### src/rtl/sss_com_txfifo_if.sv
// Host/transmitter-side signal bundle for the serial transmit FIFO.
// The master side is the environment (host writer plus transmitter busy);
// the slave side is the FIFO/sequencer itself.
interface sss_com_txfifo_if #(
  parameter int DEPTH_LOG2 = 4
) ();
  logic [7:0]          wr_data;
  logic                wr_en;
  logic                clr_ovf;
  logic                tx_busy;
  logic [7:0]          tx_byte;
  logic                tx_send;
  logic                full;
  logic                empty;
  logic [DEPTH_LOG2:0] level;
  logic                overflow;

  modport master (
    output wr_data, wr_en, clr_ovf, tx_busy,
    input  tx_byte, tx_send, full, empty, level, overflow
  );

  modport slave (
    input  wr_data, wr_en, clr_ovf, tx_busy,
    output tx_byte, tx_send, full, empty, level, overflow
  );
endinterface

### src/rtl/sss_com_txfifo.sv
// Transmit byte FIFO and send sequencer in front of the 8N1 serial transmitter.
// Bytes are queued from the host and handed to the transmitter one at a time,
// pacing on its busy flag, with a timeout for a transmitter that never responds.
//
// state     | meaning
// ----------+-----------------------------------------------------------
// IDLE      | waiting for a queued byte and a non-busy transmitter
// LOAD      | byte popped, tx_send asserted for this single cycle
// WAIT_BUSY | waiting for the transmitter to raise busy (bounded by TIMEOUT)
// WAIT_DONE | frame in progress, waiting for busy to fall
module sss_com_txfifo #(
  parameter int DEPTH_LOG2 = 4,
  parameter int TIMEOUT    = 15
) (
  input  logic                 clk5,
  input  logic                 reset,
  sss_com_txfifo_if.slave      bus
);

  localparam int DEPTH = 2 ** DEPTH_LOG2;
  localparam int PW    = DEPTH_LOG2;
  localparam int CW    = DEPTH_LOG2 + 1;
  localparam int TW    = (TIMEOUT < 2) ? 1 : $clog2(TIMEOUT);

  typedef enum logic [1:0] {
    IDLE      = 2'd0,
    LOAD      = 2'd1,
    WAIT_BUSY = 2'd2,
    WAIT_DONE = 2'd3
  } state_t;

  state_t          state_q, state_d;
  logic [TW-1:0]   timer_q, timer_d;
  logic [PW-1:0]   wr_ptr_q, wr_ptr_d;
  logic [PW-1:0]   rd_ptr_q, rd_ptr_d;
  logic [CW-1:0]   count_q, count_d;
  logic            overflow_q, overflow_d;
  logic [7:0]      tx_byte_q, tx_byte_d;
  logic            tx_send_q, tx_send_d;
  logic [7:0]      mem_q [DEPTH];

  logic            full;
  logic            empty;
  logic            accept;
  logic            drop;
  logic            pop;

  assign full   = (count_q == CW'(DEPTH));
  assign empty  = (count_q == '0);
  // Full is the registered value: a write while full is dropped even if a pop
  // frees a slot at the same edge.
  assign accept = bus.wr_en & ~full;
  assign drop   = bus.wr_en & full;

  // Sequencer: next state, pop decision and registered transmitter outputs.
  always_comb begin
    state_d   = state_q;
    timer_d   = timer_q;
    tx_byte_d = tx_byte_q;
    tx_send_d = 1'b0;
    pop       = 1'b0;
    case (state_q)
      IDLE: begin
        if (!empty && !bus.tx_busy) begin
          pop       = 1'b1;
          tx_byte_d = mem_q[rd_ptr_q];
          tx_send_d = 1'b1;
          state_d   = LOAD;
        end
      end
      LOAD: begin
        timer_d = '0;
        state_d = WAIT_BUSY;
      end
      WAIT_BUSY: begin
        // timer counts completed WAIT_BUSY cycles; the state lasts TIMEOUT
        // cycles when busy never rises and the byte is then considered sent.
        if (bus.tx_busy) begin
          state_d = WAIT_DONE;
        end else if (timer_q == TW'(TIMEOUT - 1)) begin
          state_d = IDLE;
        end else begin
          timer_d = timer_q + TW'(1);
        end
      end
      WAIT_DONE: begin
        if (!bus.tx_busy) begin
          state_d = IDLE;
        end
      end
      default: state_d = IDLE;
    endcase
  end

  // FIFO bookkeeping: pointers, occupancy and sticky overflow.
  always_comb begin
    wr_ptr_d   = wr_ptr_q;
    rd_ptr_d   = rd_ptr_q;
    count_d    = count_q;
    overflow_d = overflow_q;
    if (accept) begin
      wr_ptr_d = wr_ptr_q + PW'(1);
    end
    if (pop) begin
      rd_ptr_d = rd_ptr_q + PW'(1);
    end
    case ({accept, pop})
      2'b10:   count_d = count_q + CW'(1);
      2'b01:   count_d = count_q - CW'(1);
      default: count_d = count_q;
    endcase
    if (bus.clr_ovf) begin
      overflow_d = 1'b0;
    end
    if (drop) begin
      overflow_d = 1'b1;
    end
  end

  // Control and status registers, cleared asynchronously.
  always_ff @(posedge clk5 or negedge reset) begin
    if (!reset) begin
      state_q    <= IDLE;
      timer_q    <= '0;
      wr_ptr_q   <= '0;
      rd_ptr_q   <= '0;
      count_q    <= '0;
      overflow_q <= 1'b0;
      tx_byte_q  <= '0;
      tx_send_q  <= 1'b0;
    end else begin
      state_q    <= state_d;
      timer_q    <= timer_d;
      wr_ptr_q   <= wr_ptr_d;
      rd_ptr_q   <= rd_ptr_d;
      count_q    <= count_d;
      overflow_q <= overflow_d;
      tx_byte_q  <= tx_byte_d;
      tx_send_q  <= tx_send_d;
    end
  end

  // Storage array; contents need no reset since a slot is always written before it is read.
  always_ff @(posedge clk5) begin
    if (accept) begin
      mem_q[wr_ptr_q] <= bus.wr_data;
    end
  end

  assign bus.tx_byte  = tx_byte_q;
  assign bus.tx_send  = tx_send_q;
  assign bus.full     = full;
  assign bus.empty    = empty;
  assign bus.level    = count_q;
  assign bus.overflow = overflow_q;

endmodule

### src/flat_wrapper.sv
// flat-port wrapper written by rule: the top's interface ports become plain ports
module sss_com_txfifo_flat 
#(
  parameter int DEPTH_LOG2 = 4,
  parameter int TIMEOUT    = 15
)
  (clk5, reset, bus_wr_data, bus_wr_en, bus_clr_ovf, bus_tx_busy, bus_tx_byte, bus_tx_send, bus_full, bus_empty, bus_level, bus_overflow);
  sss_com_txfifo_if #(.DEPTH_LOG2(DEPTH_LOG2)) bus_i ();
  input  logic clk5;
  input  logic reset;
  input wire logic [$bits(bus_i.wr_data)-1:0] bus_wr_data;
  input wire logic [$bits(bus_i.wr_en)-1:0] bus_wr_en;
  input wire logic [$bits(bus_i.clr_ovf)-1:0] bus_clr_ovf;
  input wire logic [$bits(bus_i.tx_busy)-1:0] bus_tx_busy;
  output wire logic [$bits(bus_i.tx_byte)-1:0] bus_tx_byte;
  output wire logic [$bits(bus_i.tx_send)-1:0] bus_tx_send;
  output wire logic [$bits(bus_i.full)-1:0] bus_full;
  output wire logic [$bits(bus_i.empty)-1:0] bus_empty;
  output wire logic [$bits(bus_i.level)-1:0] bus_level;
  output wire logic [$bits(bus_i.overflow)-1:0] bus_overflow;
  assign bus_i.wr_data = bus_wr_data;
  assign bus_i.wr_en = bus_wr_en;
  assign bus_i.clr_ovf = bus_clr_ovf;
  assign bus_i.tx_busy = bus_tx_busy;
  assign bus_tx_byte = bus_i.tx_byte;
  assign bus_tx_send = bus_i.tx_send;
  assign bus_full = bus_i.full;
  assign bus_empty = bus_i.empty;
  assign bus_level = bus_i.level;
  assign bus_overflow = bus_i.overflow;
  sss_com_txfifo #(.DEPTH_LOG2(DEPTH_LOG2), .TIMEOUT(TIMEOUT)) u_core (.clk5(clk5), .reset(reset), .bus(bus_i));
endmodule
### config.mk
export PLATFORM = ihp-sg13g2
export DESIGN_NAME = sss_com_txfifo_flat
export DESIGN_NICKNAME = d
export VERILOG_FILES = /design/src/rtl/sss_com_txfifo_if.sv /design/src/rtl/sss_com_txfifo.sv /design/src/flat_wrapper.sv
export SDC_FILE = /design/constraint.sdc
export NUM_CORES = 1
export LEC_CHECK = 0
export BUFFER_PORTS_ARGS = -buffer_cell sg13g2_buf_4
export CAP_MARGIN = 20
export CORE_ASPECT_RATIO = 1.2
export CORE_MARGIN = 20
export CORE_UTILIZATION = 24
export CTS_CLUSTER_SIZE = 8
export DETAILED_ROUTE_END_ITERATION = 10
export SYNTH_ARGS = -nofsm -noshare
export SYNTH_HDL_FRONTEND = slang
export SYNTH_SLANG_ARGS = --single-unit
### constraint.sdc
create_clock -name clk5 -period 1.39 [get_ports clk5]
set_input_delay 0.278 -clock clk5 [delete_from_list [all_inputs] [get_ports clk5]]
set_output_delay 0.278 -clock clk5 [all_outputs]
set_load 0.05 [all_outputs]
==> results list, run 1 <==
- Run status: finished, violations left
- Violated checks: max-fanout violations
- After detailed routing, the number of remaining DRC violations is 0.
- For this block, the routed nets add up to ~23000 um of wire.
* DRC violation total after the first TritonRoute iteration: around 150
- Total iterations of the first detailed-routing run: 5
- Critical path buffer and inverter count: 2
* Max incr delay on CP: approximately 0.27 ns
* Quantity of hold-fixing buffers added after cts: 0
- Counting flops and latches in the post-synthesis netlist gives between 150 and 200.
* First-pass GRT wire length: 34600 um
- Summing the sequential cell areas from Yosys gives between 50% and 60% of the chip area.
* Clock-pin transition on the worst setup and hold timing paths: 0.03 ns
- Number of inserted diodes: 0
- Non-filler instance count after layout: between 700 and 800
- Setup repair after global routing missed its margin: yes
* Initial Utilization: between 20% and 30%
- The internal portion of the total power is roughly 16 mW.
- The count of pins over their slew limit was 0.
* Register area: between 7000 and 8000 um2
- The clock passes through at most 3 buffers.
- Post-synthesis average cell area: around 27 um2
- Along the worst path, the maximum fanout reaches 5.
- Counting the buffers created by CTS gives 49.
* Final setup violation count: 0
* Number of global-route vias before repair: ~4700
* Fin nets: roughly 740
- Counting buffers and inverters, the worst setup path is 5 cells deep.
* Total number of H-tree levels: 5
- Critical path endpoint category: register
- The tool flagged a number of max-cap violations equal to 0.
* Max IR drop VDD: between 9 and 10 mV
* Final Hold Violating Endpoints: 0
- The die is approximately 260 um wide.
- Post-DRT Antenna Nets: 0
* Period minus WS final: 1.35 ns
- Main flop type after synthesis: sg13g2_dfrbpq_1
- Cell family with most CP delay: buffers and inverters
* Floorplan core area: about 56000 um2
- Clock tree synthesis found a total of 157 sinks.
* CP Launch Type: register
* Highest clock rate: between 0.7 and 0.8 GHz
* Number of placed I/O pins: 30
- Switching power total: ~4.3 mW
- Standard-cell rows: between 60 and 70
* Period utilization: a little over nine tenths
- TritonCTS clock tree: done
* Count of cell types in the netlist: 40
- Share of final-layout standard cells stronger than drive strength 1: ~17%
- The layout has about 3600 filler cells.
- In this run the power density over the cells is 1210 nW/um2.
* Standby leakage power: roughly 2600 nW
* Vertical extent of the die: roughly 300 um
- Worst slack, placed: 0.0382 ns
* Reg-to-Reg End: u_core.bus.tx_byte[7]
- Clk Tree Root Cell: sg13g2_buf_8
* Register-to-Register Setup Slack: ~0.045 ns
- The min-delay analysis places its worst path in the category input pin to asynchronous set/reset pin.
* Area occupied by multi-input gates: about 5000 um2
* Growth of design area from synthesis to finish: 20.7%
- Measured against its own limit, the worst slew margin works out to between 80 and 90%.
* Final estimated routing congestion in global placement: approximately 0.46
- At the pin with the least slew margin, the transition time is roughly 0.3 ns.
* Routed len/inst: between 30 and 40 um
* Count of inserted tapcells: 0
- Per report_power, the clock group accounts for around a quarter of the total.
* Cells after DPL: just under 700
* Clock latency on the worst-skew pair: between 0.3 and 0.4 ns
* Post-synthesis instance total: 508
- Arr. time, crit path: ~1.6 ns
- For this run, the total global-route usage over all layers was measured as 3.98%.
* Share of total power in combinational logic: ~25%
- The critical path in this run is classified as register to register.
- The number of max-fanout violations in the final report was 1.
- Critical path cell sequence: or4_1, buf_1, o21ai_1, buf_2, mux2_1
- Worst reg2reg startpoint: u_core.bus.level[0]
- In the post-route analysis, the smallest setup slack over all paths is 0.0448 ns.
* Largest net degree at the start of global routing: 17
- Number of warnings printed during yosys synthesis: 1
- Req. time, crit path: 1.64 ns
- Worst-case reg-to-reg path depth: 5
- Total number of vias: 4383
* Initial antenna violation count: 0
* Clock skew after layout: around 0.012 ns
- In this run the tool buffered the top-level ports with 29 buffer cells.
- Total congestion overflow: 0
- Of the total power, the share spent switching nets is a little over a fifth.
- Detailed placement ended at an HPWL of between 15000 and 20000 um.
* Total Die Area: between 70000 and 80000 um2
* Average via count per standard cell: between 6 and 7
- The slowest stage of the critical path belongs to the cell sg13g2_or4_1.
* Setup TNS Final: 0 ns
* Reg power frac: 49.9%
- Cell area after technology mapping: 13600 um2
[cells by family after synthesis]
family	after synthesis	share of synthesized area (%)
compound gates	28	2.07
other cells	1	0.0534
simple gates	68	4.72
flops	157	56.6
buf+inv	69	6.43
xor+xnor	9	0.961
mux	176	29.2
[registers in the layout, summed over array words and instances (netlist names)]
name	count
u_core.rd_ptr_q	4
u_core.timer_q	4
u_core.state_q	2
u_core.bus.tx_send	1
u_core.bus.level	5
u_core.mem_q	128
u_core.bus.overflow	1
u_core.wr_ptr_q	4
u_core.bus.tx_byte	8
[synth_stat cells, types with 8 or more instances]
library cell	instances	area (um2)
sg13g2_buf_4	19	276
sg13g2_buf_8	12	283
sg13g2_dfrbpq_1	157	7690
sg13g2_a21oi_1	10	90.7
sg13g2_inv_1	10	54.4
sg13g2_mux4_1	39	1490
sg13g2_nor2_1	16	116
sg13g2_o21ai_1	11	99.8
sg13g2_nand2_1	11	79.8
sg13g2_xnor2_1	8	116
sg13g2_mux2_1	137	2490
sg13g2_buf_1	18	131
[per-stage QoR]
step / power (mW) / hold slack [ns] / utilization [%] / cell area (um2)
floorplan: 13.9 / 0.269 / - / 14500
global placement: 14.9 / 0.291 / 26.6 / 14800
detailed placement: 15.0 / 0.296 / 26.6 / 14800
CTS: 20.0 / 0.103 / 29.3 / 16300
global route: 20.7 / 0.0757 / 29.4 / 16400
finish: 19.9 / 0.115 / 29.4 / 16400
[per-layer routing]
metal	routed length [um]	track usage [%]	vias to the layer above
Metal1	-	-	2308
Metal3	10400	6.42	37
Metal2	12200	9.74	2036
Metal5	11	0	-
Metal4	302	0.112	2
[power by group through the flow]
stage	sequential (mW)	combinational [mW]	clock [mW]
floorplan	9.91	3.94	0
global placement	9.95	4.98	0
detailed placement	9.98	5.05	0
CTS	9.94	5.08	4.96
global route	10.1	5.39	5.18
finish	9.91	5.04	4.92
[timing repair]
| action | in CTS | in global routing |
|---|---|---|
| gates resized for setup | 0 | 10 |
| endpoints found under the setup margin | 0 | 40 |
| setup buffers | 0 | 3 |
[worst max path at each step]
stage | startpoint | to | slack, ns
final | u_core.bus.level[0] | u_core.bus.tx_byte[7] | 0.04
after global routing | u_core.bus.level[0] | u_core.rd_ptr_q[2] | -0.05
after CTS | u_core.bus.level[0] | bus_full | 0.006
after detailed placement | bus_wr_en | u_core.mem_q[11][7] | 0.04
after global placement | u_core.bus.level[0] | u_core.mem_q[9][7] | 0.04
after floorplan | u_core.bus.level[0] | u_core.mem_q[8][0] | 0.0005
[area by class of cell]
type	count	area share (%)
clock buffers	49	9.17
tie cells	128	5.66
clock inverters	3	0.0995
flip-flops and latches	157	46.9
repair buffers	101	7.18
inverters	11	0.376
multi-input cells	281	30.7
[placed cells by master, fill, tap and decap left out, drive strengths merged]
cell type,count
a22oi,2
nand3b,3
a21o,2
dfrbpq,157
and2,2
xor2,1
or4,1
nand4,2
xnor2,8
nor2,17
buf,150
tiehi,128
inv,14
a221oi,2
nor3,8
nor2b,6
o21ai,11
mux4,39
nand2,14
nand2b,4
a21oi,11
or3,1
nand3,4
and4,1
or2,2
nor4,3
mux2,137
Power figures use the tool's default switching activity.
==> run 2: changes to the inputs <==
--- a/config.mk
+++ b/config.mk
@@ -7,11 +7,13 @@
 export LEC_CHECK = 0
 export BUFFER_PORTS_ARGS = -buffer_cell sg13g2_buf_4
 export CAP_MARGIN = 20
+export CELL_PAD_IN_SITES_DETAIL_PLACEMENT = 0
+export CELL_PAD_IN_SITES_GLOBAL_PLACEMENT = 1
 export CORE_ASPECT_RATIO = 1.2
-export CORE_MARGIN = 20
 export CORE_UTILIZATION = 24
 export CTS_CLUSTER_SIZE = 8
 export DETAILED_ROUTE_END_ITERATION = 10
+export PLACE_DENSITY_LB_ADDON = 0.1
 export SYNTH_ARGS = -nofsm -noshare
 export SYNTH_HDL_FRONTEND = slang
 export SYNTH_SLANG_ARGS = --single-unit
==> run 2 against run 1 <==
  * The run still ends with max-fanout violations unresolved
  * Total power rose by 1.5%
  * Sequential power increased by 0.4%
  * Utilization rose by 0.18 points
  * First-iteration DRC count up 45%
  * Sequential cell count stayed put
  * Largest cell class unchanged
  * Largest power group unchanged
==> results list, run 2 (synthesis gave the netlist of run 1 again) <==
* Run status: finished, violations left
- Violated checks: max-fanout violations
- Metal2 is the most crowded layer.
* Cell family with most CP delay: simple AND/OR/NAND/NOR gates
* Area occupied by multi-input gates: 5030 um2 (about the same)
* Floorplan core area: 55800 um2 (unchanged)
- Clock-pin transition on the worst setup and hold timing paths: 0.03 ns (about the same)
* Critical path endpoint category: output port
* Worst min-delay path endpoint: u_core.mem_q[1][2]
- Period minus WS final: 1.33 ns (-0.0148 ns)
* Metal4 global-route usage: 0% (-0.11 points)
- Total CTS buffers: 49 (unchanged)
* Critical path buffer and inverter count: 1 (-1)
* Clock skew after layout: 0.00458 ns (-0.00757 ns)
* Routed len/inst: 35.1 um (+12%)
- Traced cell by cell, the critical path runs through or4_1, nor2_2, buf_8.
- CTS sink count: 157 (unchanged)
- Crit Path Class: register to output port
- The detailed-router iteration count before antenna repair came to 4 (-1).
* Metal4 wire length: 200 um (-34%)
- Setup slack after layout: 0.0596 ns (+0.0148 ns)
- The share of final-layout standard cells stronger than drive strength 1 was 16.9% (+0.20 points).
* Highest fanout seen on the critical path: 5 (unchanged)
- Slew at the pin closest to its max-slew limit: 0.260 ns (-0.0460 ns)
- Highest clock rate: 0.752 GHz (+1.1%)
- CP Launch Type: register
- Total power draw: 20.2 mW (+1.5%)
- The antenna diode count is 0 (unchanged).
- The total via count after detailed routing was 4311 (-1.6%).
- The final count of negative-setup-slack endpoints is 0 (unchanged).
- The overall die height came to 296 um (-1.7%).
- Total Die Area: 74600 um2 (-3.6%)
* Register area: 7690 um2 (about the same)
- The number of endpoints with negative hold slack in the final report came to 0 (unchanged).
- The remaining number of nets flagged by the antenna check after routing is 0 (unchanged).
* Total number of H-tree levels: 5 (unchanged)
- The post-place setup slack is 0.00241 ns (-0.0358 ns).
- The wire length of the first global-routing pass came to 38600 um (+11%).
- The DRC marker count from the first detailed-route iteration is 221 (+45%).
- The maximum single-stage delay on the critical path came to 0.28 ns (about the same).
* Die width: 252 um (-1.9%)
- Clock latency on the worst-skew pair: 0.37 ns (about the same)
* Number of stages on the worst hold path: 2
* Power per unit of standard cell area: 1220 nW/um2 (+0.83%)
- The count of filler cells inserted in the layout was 3617 (+0.36%).
- Clk Tree Root Cell: sg13g2_buf_8
- The count of pins over their slew limit is 0 (unchanged).
- In this run the critical register-to-register path is launched from u_core.bus.level[0].
* Initial Utilization: 24.4% (unchanged)
- The data arrival time at the worst-slack endpoint came to 1.05 ns (-0.55 ns).
- Wire length reported by the detailed router: 26000 um (+13%)
- Max IR drop VDD: 18.1 mV (+89%)
* Reg-to-Reg End: u_core.mem_q[5][7]
* Post-route DRC: 0 (unchanged)
- Req. time, crit path: 1.11 ns (-0.53 ns)
- From synthesis to final layout, the design area changed by 21.4%.
- The library cell used most frequently in the layout, excluding fill and tap cells, is sg13g2_dfrbpq_1.
* Critical-path top delay cell: sg13g2_or4_1
- Kind of path behind the tightest hold check: input pin to register
* Normalized max-slew margin: 89.6% (+1.8 points)
- The total half-perimeter wirelength after legalization and detailed placement is 19800 um (+19%).
* Total congestion overflow: 0 (unchanged)
- The post-route Metal2 wirelength is 13600 um (+12%).
- Standby leakage power: 2560 nW (-0.29%)
- TritonCTS clock tree: done
* Fin nets: 751 (+1.2%)
* Final estimated routing congestion in global placement: 0.459 (-0.43%)
- Register-to-Register Setup Slack: 0.08 ns (+0.04 ns)
- Number of flip-flops under the largest register name: 128 (unchanged)
* Quantity of hold-fixing buffers added after cts: 0 (unchanged)
- The number of antenna violations at the first check in global routing is 0 (unchanged).
- Number of placed I/O pins: 30 (unchanged)
- The global-route total usage across every layer came to 4.74% (+0.76 points).
- Buffers on Ports: 29 (unchanged)
- The total length of routed Metal3 wires is 12100 um (+16%).
- Average via count per standard cell: 5.83 (-2.8%)
- The max-capacitance violation count was 0 (unchanged).
- The share of the cycle needed by the critical path after routing came to 95.7% (-1.1 points).
- Max-fanout violation count: 1 (unchanged)
- The number of buffers on the longest clock path is 3 (unchanged).
- Reg with most FFs: u_core.mem_q
- Count of inserted tapcells: 0 (unchanged)
- Setup repair after global routing missed its margin: yes
- The number of core rows is 68 (unchanged).
- Top library cells by usage in the layout, fill and taps aside: sg13g2_dfrbpq_1 (155), sg13g2_mux2_1 (137), sg13g2_tiehi (128)
- The via count of the first global-routing pass came to 4894 (+3.7%).
- Worst hold path startpoint: bus_wr_data[2]
- GR Layer Usage Metal2: 11.3% (+1.5 points)
* Metal3 Usage GRT: 8.00% (+1.6 points)
- The cell count of the worst reg-to-reg path was 7 (+2).
- The largest net degree at the start of global routing is 17 (unchanged).
## run 2: changes by cell type in the layout (fill, tap and decap cells not counted), sizes merged
cell / previous run / this run
buf: 150 / 159
## run 2: worst max-delay path by stage
| stage | start | end | slack, ns | cells after the start |
|---|---|---|---|---|
| after detailed placement | bus_wr_en | u_core.mem_q[15][7] | 0.002 | 8 |
| after global placement | bus_wr_en | u_core.mem_q[15][7] | 0.008 | 8 |
| after floorplan | u_core.bus.level[0] | u_core.mem_q[8][0] | 0.0005 | 9 |
| after CTS | u_core.bus.level[2] | bus_empty | 0.001 | 3 |
| after global routing | u_core.bus.level[1] | bus_full | -0.01 | 3 |
| final | u_core.bus.level[0] | bus_full | 0.06 | 3 |
## run 2: where the power goes
| group | internal (mW) | switching [mW] |
|---|---|---|
| clock network | 3.42 | 1.55 |
| registers | 9.09 | 0.858 |
| logic | 3.10 | 2.13 |
## run 2: layout make-up
class / count / share of cell area, %
flip-flops and latches: 157 / 46.6
multi-input cells: 281 / 30.5
clock buffers: 49 / 9.11
repair buffers: 110 / 7.70
tie cells: 128 / 5.63
inverters: 11 / 0.374
clock inverters: 3 / 0.0989
## run 2: routing by layer
| metal | up-vias | part of all wire, % |
|---|---|---|
| Metal5 | - | 0 |
| Metal3 | 29 | 47 |
| Metal1 | 2327 | - |
| Metal2 | 1955 | 53 |
| Metal4 | 0 | 0.77 |
## run 2: worst reg2reg max path: cells and delay by family (launching register included)
kind            cells  stage delay [ns]
simple gates        3             0.45
buf+inv             2             0.26
flops               1             0.19
mux                 1             0.16
compound gates      1             0.12
## run 2: repair_timing
item | CTS | global route
endpoints found under the hold margin | 0 | 0
resized for setup | 2 | 12
setup buffers | 0 | 6
pin swaps | 0 | 3
endpoints found under the setup margin | 1 | 68
## run 2: stage by stage
| step | TNS, ns | util (%) | hold WS (ns) | area, um2 | cells |
|---|---|---|---|---|---|
| after detailed placement | 0 | 26.7 | 0.292 | 14900 | 681 |
| after floorplan | 0 | - | 0.269 | 14500 | 635 |
| after CTS | 0 | 29.4 | 0.0712 | 16400 | 733 |
| after global routing | -0.0199 | 29.6 | 0.0669 | 16500 | 739 |
| final | 0 | 29.6 | 0.101 | 16500 | 739 |
| after global placement | 0 | 26.7 | 0.290 | 14900 | 681 |
==> run 3: changes to the inputs <==
--- a/config.mk
+++ b/config.mk
@@ -7,13 +7,11 @@
 export LEC_CHECK = 0
 export BUFFER_PORTS_ARGS = -buffer_cell sg13g2_buf_4
 export CAP_MARGIN = 20
-export CELL_PAD_IN_SITES_DETAIL_PLACEMENT = 0
-export CELL_PAD_IN_SITES_GLOBAL_PLACEMENT = 1
 export CORE_ASPECT_RATIO = 1.2
-export CORE_UTILIZATION = 24
+export CORE_UTILIZATION = 50
 export CTS_CLUSTER_SIZE = 8
 export DETAILED_ROUTE_END_ITERATION = 10
-export PLACE_DENSITY_LB_ADDON = 0.1
+export PLACE_DENSITY_LB_ADDON = 0.05
 export SYNTH_ARGS = -nofsm -noshare
 export SYNTH_HDL_FRONTEND = slang
 export SYNTH_SLANG_ARGS = --single-unit
==> run 3 against run 2 <==
  * The run still ends with max-fanout violations unresolved
  * Clock skew rose by 0.00079 ns
  * Total power fell by 0.27%
  * Sequential cell count did not move
  * Global-route usage rose by 3.3 points
==> results list, run 3 (synthesis gave the netlist of run 1 again) <==
- Run status: finished, violations left
- Violated checks: max-fanout violations
* Worst min-delay path endpoint: u_core.bus.overflow
* Post-route DRC: 0 (unchanged)
* Half-perimeter wire length after detailed placement: 16800 um (-15%)
- Standard-cell rows: 47 (-31%)
- The post-CTS clock slew at the launch and capture registers of the worst setup and hold paths came to 0.02 ns (about the same).
- The core occupancy in the finished layout came to 62.4% (+33 points).
- The total wirelength of the detailed-routed design is 23300 um (-10%).
- The final count of negative-setup-slack endpoints is 0 (unchanged).
- Standby leakage power: 760 nW (-70%)
- The worst setup path is of the register to register kind.
- Buffers on Ports: 29 (unchanged)
- Initial Utilization: 50.9% (+27 points)
- In this run the critical register-to-register path is captured at u_core.mem_q[1][0].
* Setup slack after layout: 0.0529 ns (-0.00676 ns)
* Clock latency on the worst-skew pair: 0.37 ns (about the same)
* DRC violation total after the first TritonRoute iteration: 259 (+17%)
- Critical path endpoint category: register
* First-pass GRT wire length: 35200 um (-8.7%)
- The x dimension of the die is 186 um (-26%).
- In this run the worst hold path is classified as input pin to register.
- The peak clock frequency supported by timing came to 0.748 GHz (-0.51%).
- The antenna diode count came to 0 (unchanged).
* Quantity of hold-fixing buffers added after cts: 0 (unchanged)
- The number of max-fanout violations in the final report was 1 (unchanged).
- Cells after DPL: 677 (-0.59%)
- The overall die height was 216 um (-27%).
- The setup clock skew after layout was 0.00537 ns (+0.000792 ns).
- The aggregate negative setup slack was 0 ns (unchanged).
* Metal4 wire length: 415 um (+110%)
- Number of flip-flops under the largest register name: 128 (unchanged)
- Req. time, crit path: 1.64 ns (+0.53 ns)
- The global route total overflow was 0 (unchanged).
* Total number of vias: 4449 (+3.2%)
- Final standard cell area without fillers: 16700 um2 (+0.93%)
* Period minus WS final: 1.34 ns (+0.00676 ns)
- The post-place setup slack came to 0.0394 ns (+0.0370 ns).
* Maximum buffer depth of the clock tree: 3 (unchanged)
* Fin nets: 753 (+0.27%)
- The die area is 40000 um2 (-46%).
- The worst ir drop on vdd came to 11.3 mV (-37%).
- The post-detailed-route via-to-cell ratio was 6.00 (+2.9%).
- MaxCap Viol Count: 0 (unchanged)
* CP Launch Type: register
- Leaving out fill and tap cells, the most frequent cells in the layout are sg13g2_dfrbpq_1 (153), sg13g2_mux2_1 (137), sg13g2_tiehi (128).
* Total CTS buffers: 49 (unchanged)
- Largest net degree at the start of global routing: 17 (unchanged)
* Post-detailed-placement cell area: 14900 um2 (+0.26%)
* Most common library cell in the layout ignoring fill and taps: sg13g2_dfrbpq_1
* Final estimated routing congestion in global placement: 0.452 (-1.5%)
- Final Hold Violating Endpoints: 0 (unchanged)
- Setup repair after global routing could not meet its margin everywhere.
- The data arrival time at the worst-slack endpoint was 1.58 ns (+0.53 ns).
- Growth of design area from synthesis to finish: 22.5%
- GRT Total Usage: 8.03% (+3.3 points)
- The detailed-router iteration count before antenna repair came to 4 (unchanged).
- Top routing layer used: Metal4
* Routed len/inst: 31.4 um (-11%)
- CTS placed an instance of sg13g2_buf_8 at the clock tree root.
- The hold path depth is 3 (+1).
* Initial antenna violation count: 0 (unchanged)
- The share of the cycle needed by the critical path after routing was 96.2% (+0.49 points).
* FILL cells: 1261 (-65%)
* Register-to-Register Setup Slack: 0.05 ns (-0.03 ns)
- Number of placed I/O pins: 30 (unchanged)
- The count of pins over their slew limit was 0 (unchanged).
* Slew at the pin closest to its max-slew limit: 0.247 ns (-0.0134 ns)
- TritonCTS built the clock tree.
* Metal3 WL: 10100 um (-17%)
- The remaining number of nets flagged by the antenna check after routing is 0 (unchanged).
- Reg with most FFs: u_core.mem_q
- Power per unit of standard cell area: 1210 nW/um2 (-1.2%)
- Total number of H-tree levels: 5 (unchanged)
- The clock sink count came to 157 (unchanged).
- The cell count of the worst reg-to-reg path was 8 (+1).
- The tap cell count was 0 (unchanged).
- The worst register-to-register path begins at u_core.bus.level[0].
* Non-filler instance count after layout: 741 (+0.27%)
* Share of final-layout standard cells stronger than drive strength 1: 17.3% (+0.36 points)
* Wire length the detailed router placed on Metal2: 12800 um (-6.5%)
- Floorplan core area: 26700 um2 (-52%)
* Worst hold slack across all endpoints: 0.109 ns (+0.00714 ns)
- Normalized max-slew margin: 90.2% (+0.54 points)
- Total power draw: 20.1 mW (-0.27%)
- Highest fanout seen on the critical path: 7 (+2)
- Number of global-route vias before repair: 4836 (-1.2%)
- The startpoint identified for the worst hold timing path is bus_clr_ovf.
run 3: report_power, final:
part / total [mW] / switching [mW] / internal (mW)
sequential: 9.93 / 0.827 / 9.10
clock: 4.92 / 1.50 / 3.41
combinational: 5.26 / 2.07 / 3.19
run 3: critical path, stage by stage (launching register included):
cell	delay, ns
sg13g2_dfrbpq_2	0.19
sg13g2_or4_1	0.24
sg13g2_buf_2	0.10
sg13g2_o21ai_1	0.10
sg13g2_buf_4	0.15
sg13g2_nor2_2	0.06
sg13g2_nand2_1	0.11
sg13g2_buf_8	0.12
sg13g2_mux2_1	0.16
run 3: cell type report:
cell class	instances	area, um2	share of cell area (%)
repair buffers	112	1410	8.47
inverters	11	61.7	0.370
clock buffers	49	1500	9.03
multi-input cells	281	5040	30.3
clock inverters	3	16.3	0.0980
flip-flops and latches	157	7700	46.2
tie cells	128	929	5.57
run 3: worst max-delay path by stage:
stage                                     end  slack (ns)                start  cells past startpoint
after floorplan            u_core.mem_q[8][0]      0.0005  u_core.bus.level[0]                      9
after global placement     u_core.mem_q[7][3]        0.05            bus_wr_en                      8
after detailed placement  u_core.mem_q[15][7]        0.04            bus_wr_en                      8
after CTS                            bus_full      0.0009  u_core.bus.level[0]                      4
after global routing                 bus_full       -0.02  u_core.bus.level[0]                      4
final                      u_core.mem_q[1][0]        0.05  u_core.bus.level[0]                      8
run 3: repair_timing:
item	CTS	global route
endpoints found under the setup margin	2	77
gates resized for setup	4	18
pin swaps	2	3
setup buffers	2	11
run 3: layer usage:
metal	vias to the layer above	track usage, %
Metal5	-	0
Metal4	0	0
Metal3	76	12.6
Metal2	2028	20.3
Metal1	2345	-
